## src/rtl/fifo_arb_pkg.sv

```systemverilog
// Shared types for the FIFO write arbiter: FSM state encoding and an index helper.
package fifo_arb_pkg;

  typedef enum logic [1:0] {
    ST_IDLE   = 2'd0,
    ST_LOCKED = 2'd1
  } arb_state_e;

  // Successor of idx in a ring of n entries.
  function automatic int wrap_inc(input int idx, input int n);
    return (idx + 1 >= n) ? 0 : idx + 1;
  endfunction

endpackage

```

## src/rtl/fifo_wr_arbiter_rr_pick.sv

```systemverilog
// Round-robin search: first set request at or after start, wrapping around.
module rr_pick #(
  parameter int NUM_REQ   = 3,
  parameter int IDX_WIDTH = $clog2(NUM_REQ)
) (
  input  logic [NUM_REQ-1:0]   req,
  input  logic [IDX_WIDTH-1:0] start,
  output logic                 found,
  output logic [IDX_WIDTH-1:0] idx
);

  // Walk the ring from farthest to nearest so the nearest hit wins.
  always_comb begin
    found = 1'b0;
    idx   = '0;
    for (int i = NUM_REQ - 1; i >= 0; i--) begin
      int k;
      k = (int'(start) + i) % NUM_REQ;
      if (req[k]) begin
        found = 1'b1;
        idx   = IDX_WIDTH'(k);
      end
    end
  end

endmodule

```

## src/rtl/fifo_wr_arbiter.sv

```systemverilog
// Packet-locked round-robin arbiter sharing one FIFO write port among NUM_REQ requesters.
module fifo_wr_arbiter
  import fifo_arb_pkg::*;
#(
  parameter int NUM_REQ    = 3,
  parameter int DATA_WIDTH = 17,
  parameter int IDX_WIDTH  = $clog2(NUM_REQ)
) (
  input  logic                          i_Clk,
  input  logic                          i_Rst_n,
  input  logic [NUM_REQ-1:0]            i_Req_Valid,
  input  logic [NUM_REQ-1:0]            i_Req_Last,
  input  logic [NUM_REQ*DATA_WIDTH-1:0] i_Req_Data,
  output logic [NUM_REQ-1:0]            o_Req_Ready,
  input  logic                          i_Full,
  output logic                          o_Data_Valid,
  output logic [DATA_WIDTH-1:0]         o_Data,
  output logic [1:0]                    o_Diag_State,
  output logic [IDX_WIDTH-1:0]          o_Diag_Grant
);

  arb_state_e           state, next_state;
  logic [IDX_WIDTH-1:0] grant, next_grant;
  logic [IDX_WIDTH-1:0] start_idx;
  logic                 pick_found;
  logic [IDX_WIDTH-1:0] pick_idx;

  // The just-served requester always gets lowest priority.
  assign start_idx = IDX_WIDTH'(wrap_inc(int'(grant), NUM_REQ));

  rr_pick #(
    .NUM_REQ   (NUM_REQ),
    .IDX_WIDTH (IDX_WIDTH)
  ) u_rr_pick (
    .req   (i_Req_Valid),
    .start (start_idx),
    .found (pick_found),
    .idx   (pick_idx)
  );

  always_ff @(posedge i_Clk or negedge i_Rst_n) begin
    if (!i_Rst_n) begin
      state <= ST_IDLE;
      grant <= IDX_WIDTH'(NUM_REQ - 1);
    end else begin
      state <= next_state;
      grant <= next_grant;
    end
  end

  always_comb begin
    next_state   = state;
    next_grant   = grant;
    o_Data_Valid = 1'b0;
    o_Req_Ready  = '0;
    o_Data       = '0;
    case (state)
      ST_IDLE: begin
        if (pick_found) begin
          next_state = ST_LOCKED;
          next_grant = pick_idx;
        end
      end
      ST_LOCKED: begin
        o_Data_Valid = i_Req_Valid[grant] & ~i_Full;
        if (o_Data_Valid) begin
          o_Req_Ready[grant] = 1'b1;
          o_Data             = i_Req_Data[int'(grant)*DATA_WIDTH +: DATA_WIDTH];
          // End of packet: re-arbitrate immediately, the finishing requester included.
          if (i_Req_Last[grant]) begin
            if (pick_found) begin
              next_grant = pick_idx;
            end else begin
              next_state = ST_IDLE;
            end
          end
        end
      end
      default: begin
        next_state = ST_IDLE;
      end
    endcase
  end

  assign o_Diag_State = state;
  assign o_Diag_Grant = grant;

endmodule

```

## config.mk

```make
export PLATFORM = ihp-sg13g2
export DESIGN_NAME = fifo_wr_arbiter
export DESIGN_NICKNAME = d
export VERILOG_FILES = /design/src/rtl/fifo_arb_pkg.sv /design/src/rtl/fifo_wr_arbiter_rr_pick.sv /design/src/rtl/fifo_wr_arbiter.sv
export SDC_FILE = /design/constraint.sdc
export NUM_CORES = 1
export LEC_CHECK = 0
export BUFFER_PORTS_ARGS = -buffer_cell sg13g2_buf_2
export CAP_MARGIN = 20
export CORE_AREA = 18 18 81 84
export CTS_BUF_LIST = sg13g2_buf_8
export DETAILED_ROUTE_END_ITERATION = 6
export DIE_AREA = 0 0 99 102
export PLACE_DENSITY = 0.8
export SLEW_MARGIN = 20
export SYNTH_ARGS = -nofsm -noshare
export SYNTH_HDL_FRONTEND = slang
export SYNTH_SLANG_ARGS = --single-unit
```

## constraint.sdc

```tcl
create_clock -name i_Clk -period 1.7 [get_ports i_Clk]
set_clock_uncertainty 0.2 [all_clocks]
set_input_delay 0.255 -clock i_Clk [delete_from_list [all_inputs] [get_ports i_Clk]]
set_output_delay 0.255 -clock i_Clk [all_outputs]
set_load 0.02 [all_outputs]
```

== After elaboration in Yosys (flattened, before gate mapping) ==
Index checks and enable logic that the tools add are counted.
Operators by class
  $add $sub $neg: 3
  mux-type cells: 36
  shifts and indexed selects: 1
  multipliers: 1
  bitwise gates (word level): 2
  divide/modulo/power cells: 3
  order comparisons: 6
  reductions and logical operators: 5
  equality and inequality tests: 5
Operator list (count)
  32-bit by 4-bit less-than comparator with 1-bit output, second input constant: 3
  32-bit by 3-bit modulo with 32-bit output, second input constant: 2
  51-bit by 8-bit indexed part select with 17-bit output: 1
  17-bit 2-to-1 mux: 2
  3-bit by 3-bit modulo with 32-bit output, second input constant: 1
  2-bit 2-to-1 mux: 11
  1-bit 2-to-1 mux: 13
  1-bit binary-select mux with 2-bit select: 5
  2-bit != test, second input constant: 4
  2-bit case mux with 2 select lines: 2
  2-bit by 5-bit multiplier with 7-bit output, second input constant: 1
  2-bit by 1-bit adder with 3-bit output, second input constant: 2
  3-bit 2-to-1 mux: 2
  4-bit AND reduction: 1
  2-bit by 2-bit adder with 3-bit output, second input constant: 1
  3-bit by 2-bit greater-or-equal comparator with 1-bit output, second input constant: 1
  2-bit by 3-bit less-than comparator with 1-bit output, second input constant: 1
  3-bit AND reduction: 1
  1-bit demux with 2-bit select: 1
  2-bit by 1-bit == test with 1-bit output, second input constant: 1
  2-bit by 1-bit greater-or-equal comparator with 1-bit output, second input constant: 1
  2-bit zero test: 1
  2-bit nonzero test: 1
  1-bit bitwise AND: 1
  other kinds (2): 2
Word-level totals
  register bits: 4
  output and inout bits: 25
  logic and storage cells: 64

== Logic depth before layout (Yosys ltp) ==
Gate-level depths: netlist (run 1).
  word-level depth: 15
  mapped depth: 7
  gate-level depth less buffers: 5

== By module ==
From an unflattened synthesis (run 1), not the netlist that was laid out.
Second synthesis, totals
  cell total of the unflattened synthesis: 100
  area total of the unflattened synthesis: 1260.3 µm²
Modules (own cells, without submodules)
  fifo_wr_arbiter: cells each 90, area each 1160.5 µm², instances 1
  rr_pick: cells each 10, area each 99.8 µm², instances 1

== Least setup slack after synthesis (run 1) ==
No wires, ideal clock.
  path kind: reg2out
  start: register grant[0] (netlist: o_Diag_Grant[0])
  end: output port o_Data[0]
  data arrival time: 1.009 ns
  slack: 0.236 ns
  required time: 1.245 ns
  stages on the path, launching flop included: 8
  buffers on the path: 3
  path through: dfrbpq_1 buf_8 mux2_1 nor2_1 or4_1 buf_1 buf_4 nor2_1
On the way
  cells in the longest elaborated chain, start to end: 5
  elaborated cells between the ends (all ways): 7
  those cells by class: 1 x mul; 1 x shift; 4 x mux; 1 x bitwise
Ends and longest elaborated chain
  start, declared: RTL line fifo_wr_arbiter.sv:23  | logic [IDX_WIDTH-1:0] grant, next_grant;
  start signal, assigned: RTL line fifo_wr_arbiter.sv:44  | grant <= IDX_WIDTH'(NUM_REQ - 1);
  start signal, assigned: RTL line fifo_wr_arbiter.sv:47  | grant <= next_grant;
  parallel branches: the longest is 3 deep, another holds 2-bit by 5-bit multiplier with 7-bit output
  17-bit 2-to-1 mux *: RTL line fifo_wr_arbiter.sv:66  | if (o_Data_Valid) begin
  17-bit 2-to-1 mux *: RTL line fifo_wr_arbiter.sv:57  | case (state)
  end, declared: RTL line fifo_wr_arbiter.sv:17  | output logic [DATA_WIDTH-1:0] o_Data,
Every way passes the cells marked *. The select of a mux whose other input is x is not followed.

== Worst setup path after layout (run 1) ==
  start: register grant[0] (netlist: o_Diag_Grant[0])
  end: output port o_Data[6]
The elaborated chain is that of the path after synthesis.

==> flow_summary.toml, run 1 <==
[run_status]
status = "finished clean"

[power]
powerDensity_nw_per_um2 = 532
vdd_drop_max_mv = 6.31
total_power_uw = 1070
p_leak_uw = 0.136

[worst_setup_path]
crit_chain = "mux2_1, nor2_1, or4_1, buf_1, nor2_1, buf_2"
reg2reg_slack_ns = 0.13
cpMostUsedCell = "nor2_1"
required_ns = 1.24
worstSetupStartpointType = "flip-flop"
r2r_cells = 7
r2r-end = "o_Diag_Grant[1]"
critical-path-max-stage-delay_ns = 0.28
reg2reg_from = "o_Diag_Grant[0]"
crit_path_top_delay_cell = "or4_1"
arrival_ns = 1.17
startpoint = "o_Diag_Grant[0]"
path_max_fanout = 8
worstSetupEndpointType = "output pin"
criticalPathCategory = "flip-flop to output pin"
critPathCapture = "o_Data[6]"

[sta]
fin_crit_sh_pct = 95.4
rsz0062_at_grt = "yes"
slew_violations = 0
timing.final.hold_violations = 0
worstMarginPinSlew_ns = 0.181
slew_headroom_pct = 92.8
clock.fmax_mhz = 617
setup-violations-final = 0
hold_ws_ns = 0.124
worst_slack_ns = 0.0789
drv_fanout = 0
min_period_ns = 1.62

[global_routing]
grt_pass1_wl_um = 6740
track_usage_pct = 6.07
gr-total-overflow = 0
grt_max_degree = 9
grt_pass1_vias = 1042
antenna_found_initial = 0

[worst_hold_path]
min_delay_path_depth = 2
holdCritPathClass = "flip-flop to flip-flop"
min_from = "o_Diag_State[0]"

[placement]
dpl.cell_count = 183
io_buffer_count = 83
gp_congestion = 0.575
place_ws_ns = 0.0963
hpwl_um = 4080

[finish]
final_cell_mix = "buf_2, mux2_1, nor2_1"
drive_gt1_share_pct = 48.1
antennaDiodeCount = 0
final.fill_count = 263
layout_commonest_cell = "buf_2"
multi_input_area_um2 = 907
layoutNonFillerInstCount = 187
nets = 248
seqCellArea_um2 = 147
area_delta_synth_final_pct = 65.4

[clocking]
cts_inserted_buffers = 3
cts_sinks = 3
cts_root_buffer = "buf_8"
path_clk_slew_ns = 0.02
cts_tree = "built"
clkLatencyLatePin_ns = 0.12
cts_buffer_depth = 2
h-tree-depth = 1

[floorplan]
fp.dieW_um = 99
rows = 17
die_y_um = 102
fp.dieArea_um2 = 10100
io_pins = 85
start_util_pct = 30.5
design.core.area_um2 = 4010
tap_cells = 0

[logic_synthesis]
syn_area_um2 = 1220
synth_warnings = 1
postSynthCellCount = 99
yosysTopAreaCell = "mux2_1"
netlist_top_cells_area = "mux2_1, a22oi_1, dfrbpq_1, nor2_1, buf_1"
seq_area_frac_synth_pct = 12.0
yosys.area.top_type_share_pct = 29.7
syn-num-nets = 159
synth_cell_type_count = 22
ys_ff_latch = 3
syn-mean-instance-area_um2 = 12.3

[route]
dr_wl_metal4_um = 43
drcViolationCount = 0
route.vias.total = 974
drtAntennaViolNets = 0
wl_um = 4600
wl_metal3_um = 2090
drtPass1Iterations = 4
wirelength_metal2_um = 2470
viasPerCell = 5.21
drtIter0Drc = 45
routedWlPerCell_um = 24.6

[run]
cap_violations = 0
## state kept, by name, summed over array words and instances, names as in the netlist
name,count
o_Diag_State,1
o_Diag_Grant,2
## cell type report
type                       instances  area share, %
timing repair buffer              95           42.0
multi-input combinational         78           44.9
clock buffer                       3           3.50
inverter                           6           1.62
sequential                         3           7.28
tie                                1          0.359
clock inverter                     1          0.270
## what timing repair did
action	in CTS	in global routing
setup endpoints to repair	0	11
hold buffers	0	0
gates resized for setup	0	3
setup buffers	0	0
## power by group
| part | internal (uW) | switching (uW) |
|---|---|---|
| Combinational | 371 | 404 |
| Sequential | 121 | 15.5 |
| Clock | 131 | 32.2 |
| Total | 622 | 452 |
## stage by stage
| stage | area (um^2) | setup TNS [ns] | util (%) |
|---|---|---|---|
| floorplan | 1220 | 0 | - |
| finish | 2020 | 0 | 50.4 |
| global route | 2020 | -0.0220 | 50.4 |
| CTS | 2010 | 0 | 50.1 |
| detailed placement | 1930 | 0 | 48.2 |
| global placement | 1930 | 0 | 48.2 |
## synth_stat cells
cell type and number:
buf_8 2, nand2_1 3, nor2_2 1, a21oi_1 1, a21o_1 1, or4_1 1
nand3_1 1, nor4_1 1, a22oi_1 18, buf_4 2, nand4_1 1, tielo 1
o21ai_1 3, nor2b_1 3, mux2_1 20, buf_1 7, or2_1 1, nor4_2 1
nor3_1 2, nor2_1 20, inv_1 6, dfrbpq_1 3
## how the worst min path moves through the flow
stage / endpoint / slack (ns)
2_1_floorplan: o_Diag_Grant[0] / 0.15
3_3_place_gp: o_Diag_State[0] / 0.12
3_5_place_dp: o_Diag_State[0] / 0.12
4_1_cts: o_Diag_State[0] / 0.12
5_1_grt: o_Diag_Grant[0] / 0.13
6_report: o_Diag_State[0] / 0.12
## kinds of logic after synthesis
group	synth area share, %
compound gates	20.0
flops	12.0
mux	29.7
other cells	0.595
buf+inv	13.1
simple gates	24.5
## metal layers
layer	track usage, %	vias up	share of wire [%]
Metal3	9.55	10	45
Metal2	15.3	434	54
Metal4	0	0	0.94
Metal5	0	-	0
Metal1	-	530	-
## critical path: cells and delay by family (launching register included)
kind	cells	cell delay [ns]
multiplexers	1	0.14
buffers and inverters	2	0.29
flip-flops	1	0.20
AND/OR/NAND/NOR	3	0.42
(Power assumes the default switching activity.)
==> run 2: changes to the inputs <==
REMOVE_ABC_BUFFERS = 1   (was default)
==> run 2 against run 1 <==
- maximum frequency up 2.3%
- flip-flop and latch count unchanged
- combinational power about the same
- power up 1.2%
- hold slack worse by 0.0053 ns
- critical path depth unchanged
- final cell count up 0.53%
- clock-buffer cell count unchanged
==> flow_summary.toml, run 2 (synthesized netlist as in run 1, its figures left out) <==
[run_status]
status = "finished clean"

[route]
drcViolationCount = 0
drtAntennaViolNets = 0
route.vias.total = 978
drtPass1Iterations = 4
dr_wl_metal4_um = 15
routedWlPerCell_um = 25.1
wirelength_metal2_um = 2280
drtIter0Drc = 43
viasPerCell = 5.20
wl_um = 4710
wl_metal3_um = 2420

[finish]
final.fill_count = 268
drive_gt1_share_pct = 49.5
area_delta_synth_final_pct = 66.4
antennaDiodeCount = 0
largest_reg_flops = 2
layout_commonest_cell = "buf_2"
nets = 249
final_cell_mix = "buf_2, mux2_1, nor2_1"
utilization_pct = 50.7
fin_area_um2 = 2030

[global_routing]
grt_pass1_vias = 991
antenna_found_initial = 0
grt_pass1_wl_um = 6800
grt_max_degree = 9
track_usage_pct = 6.11
gr-total-overflow = 0

[floorplan]
tap_cells = 0
fp.dieArea_um2 = 10100
die_y_um = 102
design.core.area_um2 = 4010
rows = 17
fp.dieW_um = 99
io_pins = 85
start_util_pct = 30.5

[power]
p_leak_uw = 0.135
total_power_uw = 1090
powerDensity_nw_per_um2 = 535
vdd_drop_max_mv = 4.84

[clocking]
cts_inserted_buffers = 3
cts_tree = "built"
clkLatencyLatePin_ns = 0.12
h-tree-depth = 1
cts_buffer_depth = 2
path_clk_slew_ns = 0.02
cts_sinks = 3
holdBufCountCts = 0
cts_root_buffer = "buf_8"

[worst_setup_path]
worstSetupEndpointType = "output pin"
criticalPathCategory = "flip-flop to output pin"
worstSetupStartpointType = "flip-flop"
required_ns = 1.24
path_max_fanout = 8
arrival_ns = 1.13

[sta]
timing.final.hold_violations = 0
fin_crit_sh_pct = 93.2
slew_violations = 0
slew_headroom_pct = 91.9
clock.fmax_mhz = 631
min_period_ns = 1.58
setup-violations-final = 0
drv_fanout = 0
rsz0062_at_grt = "no"
fin_tns_setup_ns = 0
worstMarginPinSlew_ns = 0.202
hold_ws_ns = 0.119

[placement]
gp_congestion = 0.587
io_buffer_count = 83
hpwl_um = 4080
place_area_um2 = 1940

[worst_hold_path]
holdCritPathClass = "primary input to asynchronous set/reset pin"

[run]
cap_violations = 0
run 2: cell types whose count changed in the layout (fill, tap and decap cells not counted):
cell	before	now
dfrbpq_1	3	2
buf_2	84	86
buf_1	10	9
dfrbpq_2	0	1
run 2: report_power, final:
group / switching [uW] / internal, uW / total, uW
logic: 400 / 373 / 773
registers: 27.5 / 123 / 151
clock network: 32.3 / 131 / 163
total: 460 / 627 / 1090
run 2: area by class of cell:
class / count / area, um^2 / share of cell area, %
Clock buffer: 3 / 70.8 / 3.48
Multi-Input combinational cell: 78 / 907 / 44.6
Tie cell: 1 / 7.26 / 0.357
Clock inverter: 1 / 5.44 / 0.268
Timing Repair Buffer: 96 / 860 / 42.3
Inverter: 6 / 32.7 / 1.61
Sequential cell: 3 / 149 / 7.32
run 2: per-layer routing:
metal | track usage (%) | part of all wire, %
Metal3 | 10.7 | 51
Metal4 | 0 | 0.32
Metal5 | 0 | 0
Metal2 | 14.0 | 48
run 2: path summary, 6_finish.rpt:
path / endpoint / slack, ns / depth (start not counted) / startpoint
min: o_Diag_Grant[0] / 0.12 / 1 / i_Rst_n
min reg2reg: o_Diag_State[0] / 0.13 / 2 / o_Diag_State[0]
max reg2reg: o_Diag_Grant[1] / 0.29 / 6 / o_Diag_Grant[0]
max in group asynchronous: o_Diag_State[0] / 1.16 / 1 / i_Rst_n
max: o_Data[8] / 0.12 / 6 / o_Diag_Grant[0]
min in group i_Clk: o_Diag_State[0] / 0.13 / 2 / o_Diag_State[0]
run 2: timing repair:
action / CTS / global route
endpoints found under the setup margin: 0 / 11
gates resized for setup: 0 / 2
setup buffers: 0 / 1
run 2: critical path, cell delays in order, from the launching register on:
cell and delay [ns]:
dfrbpq_2 0.21, mux2_1 0.14, nor2_1 0.05, or4_1 0.26, buf_2 0.14, nor2_1 0.08
buf_2 0.12
run 2: per-stage QoR:
| step | setup slack (ns) | std cells |
|---|---|---|
| after CTS | 0.0149 | 187 |
| after floorplan | -0.213 | 88 |
| after global placement | 0.146 | 183 |
| final | 0.116 | 188 |
| after global routing | 0.0105 | 188 |
| after detailed placement | 0.133 | 183 |
==> run 3: changes to the inputs <==
clock period = 1.5 ns   (was 1.7 ns; I/O delays follow)
==> run 3 against run 2 <==
- flip-flop and latch count unchanged
- hold slack worse by 0.030 ns
- critical path depth stayed put
- via count rose by 1.7%
- final cell count up 3.2%
- power increased by 23%
- sequential power up 7%
==> flow_summary.toml, run 3 (synthesized netlist as in run 1, its figures left out) <==
[sta]
fin_tns_setup_ns = 0
slew_headroom_pct = 91.9
fin_crit_sh_pct = 98.6
rsz0062_at_grt = "yes"
drv_fanout = 0
clock.fmax_mhz = 676
setup-violations-final = 0
min_period_ns = 1.48
worstMarginPinSlew_ns = 0.203
slew_violations = 0
timing.final.hold_violations = 0

[route]
drcViolationCount = 0
wirelength_metal2_um = 2320
drtPass1Iterations = 4
routedWlPerCell_um = 24.9
wl_um = 4820
drtAntennaViolNets = 0
route.vias.total = 995
drtIter0Drc = 30
viasPerCell = 5.13
dr_wl_metal4_um = 25
wl_metal3_um = 2480

[finish]
antennaDiodeCount = 0
final_cell_mix = "buf_2, mux2_1, a22oi_1"
final.fill_count = 270
layout_commonest_cell = "buf_2"
area_delta_synth_final_pct = 77.9
drive_gt1_share_pct = 56.7
layoutNonFillerInstCount = 194
largest_reg_flops = 2
nets = 255

[worst_setup_path]
worstSetupStartpointType = "flip-flop"
path_max_fanout = 4
arrival_ns = 1.05
r2r_cells = 6
worstSetupEndpointType = "output pin"
required_ns = 1.07
startpoint = "o_Diag_Grant[0]"
criticalPathCategory = "flip-flop to output pin"
reg2reg_from = "o_Diag_Grant[0]"
reg2reg_slack_ns = 0.13
r2r-end = "o_Diag_Grant[1]"

[global_routing]
grt_pass1_wl_um = 6780
grt_max_degree = 9
antenna_found_initial = 0
track_usage_pct = 6.12
grt_pass1_vias = 1015
gr-total-overflow = 0

[floorplan]
die_y_um = 102
fp.dieArea_um2 = 10100
tap_cells = 0
fp.dieW_um = 99
design.core.area_um2 = 4010
start_util_pct = 30.5
io_pins = 85
rows = 17

[clocking]
cts_buffer_depth = 2
cts_root_buffer = "buf_8"
cts_inserted_buffers = 3
cts_tree = "built"
h-tree-depth = 1
holdBufCountCts = 0
path_clk_slew_ns = 0.02
cts_sinks = 3
clkLatencyLatePin_ns = 0.12

[placement]
gp_congestion = 0.579
dpl.cell_count = 185
io_buffer_count = 83
hpwl_um = 4180

[worst_hold_path]
holdCritPathClass = "primary input to asynchronous set/reset pin"

[power]
vdd_drop_max_mv = 8.65
powerDensity_nw_per_um2 = 613
p_leak_uw = 0.126

[run]
cap_violations = 0

[run_status]
status = "finished clean"
[run 3: what timing repair did]
item,CTS,global route
resized for setup,9,14
setup buffers,1,4
pin swaps,1,3
setup endpoints to repair,15,21
hold endpoints to repair,0,0
[run 3: worst max-delay path: stages, from the launching register on]
cell	delay, ns
dfrbpq_2	0.19
mux2_1	0.14
nor2_2	0.03
or4_1	0.26
buf_1	0.11
nor2_1	0.08
buf_2	0.12
[run 3: layer usage]
metal / vias to the layer above / track usage [%] / part of all wire [%]
Metal1: 544 / - / -
Metal2: 443 / 14.0 / 48
Metal3: 8 / 10.8 / 51
Metal4: 0 / 0 / 0.52
Metal5: - / 0 / 0
[run 3: worst max path at each step]
stage,endpoint
floorplan,o_Req_Ready[0]
global placement,o_Data[15]
detailed placement,o_Data[15]
CTS,o_Data[15]
global route,o_Req_Ready[1]
finish,o_Req_Ready[1]
[run 3: power by group]
| part | switching (uW) | internal [uW] |
|---|---|---|
| Sequential | 20.0 | 142 |
| Combinational | 490 | 495 |
| Clock | 37.3 | 148 |
| Total | 548 | 784 |
[run 3: layout make-up]
type                    instances  area [um^2]  area share [%]
repair buffers                102          958            44.1
multi-input cells              78          947            43.6
flip-flops and latches          3          151            6.93
clock buffers                   3         70.8            3.26
inverters                       6         32.7            1.50
tie cells                       1         7.26           0.334
clock inverters                 1         5.44           0.251
[run 3: metrics by stage]
stage | power (uW) | instance area, um^2 | hold WS (ns) | utilization (%) | setup slack, ns
6_report | 1330 | 2170 | 0.0891 | 54.2 | 0.0213
5_1_grt | 1430 | 2170 | 0.0879 | 54.2 | -0.0445
4_1_cts | 1260 | 2080 | 0.0877 | 51.8 | -0.00322
3_5_place_dp | 1030 | 1960 | 0.135 | 48.8 | 0.0203
3_3_place_gp | 1030 | 1960 | 0.125 | 48.8 | 0.0426
2_1_floorplan | 720 | 1090 | 0.122 | - | -0.383
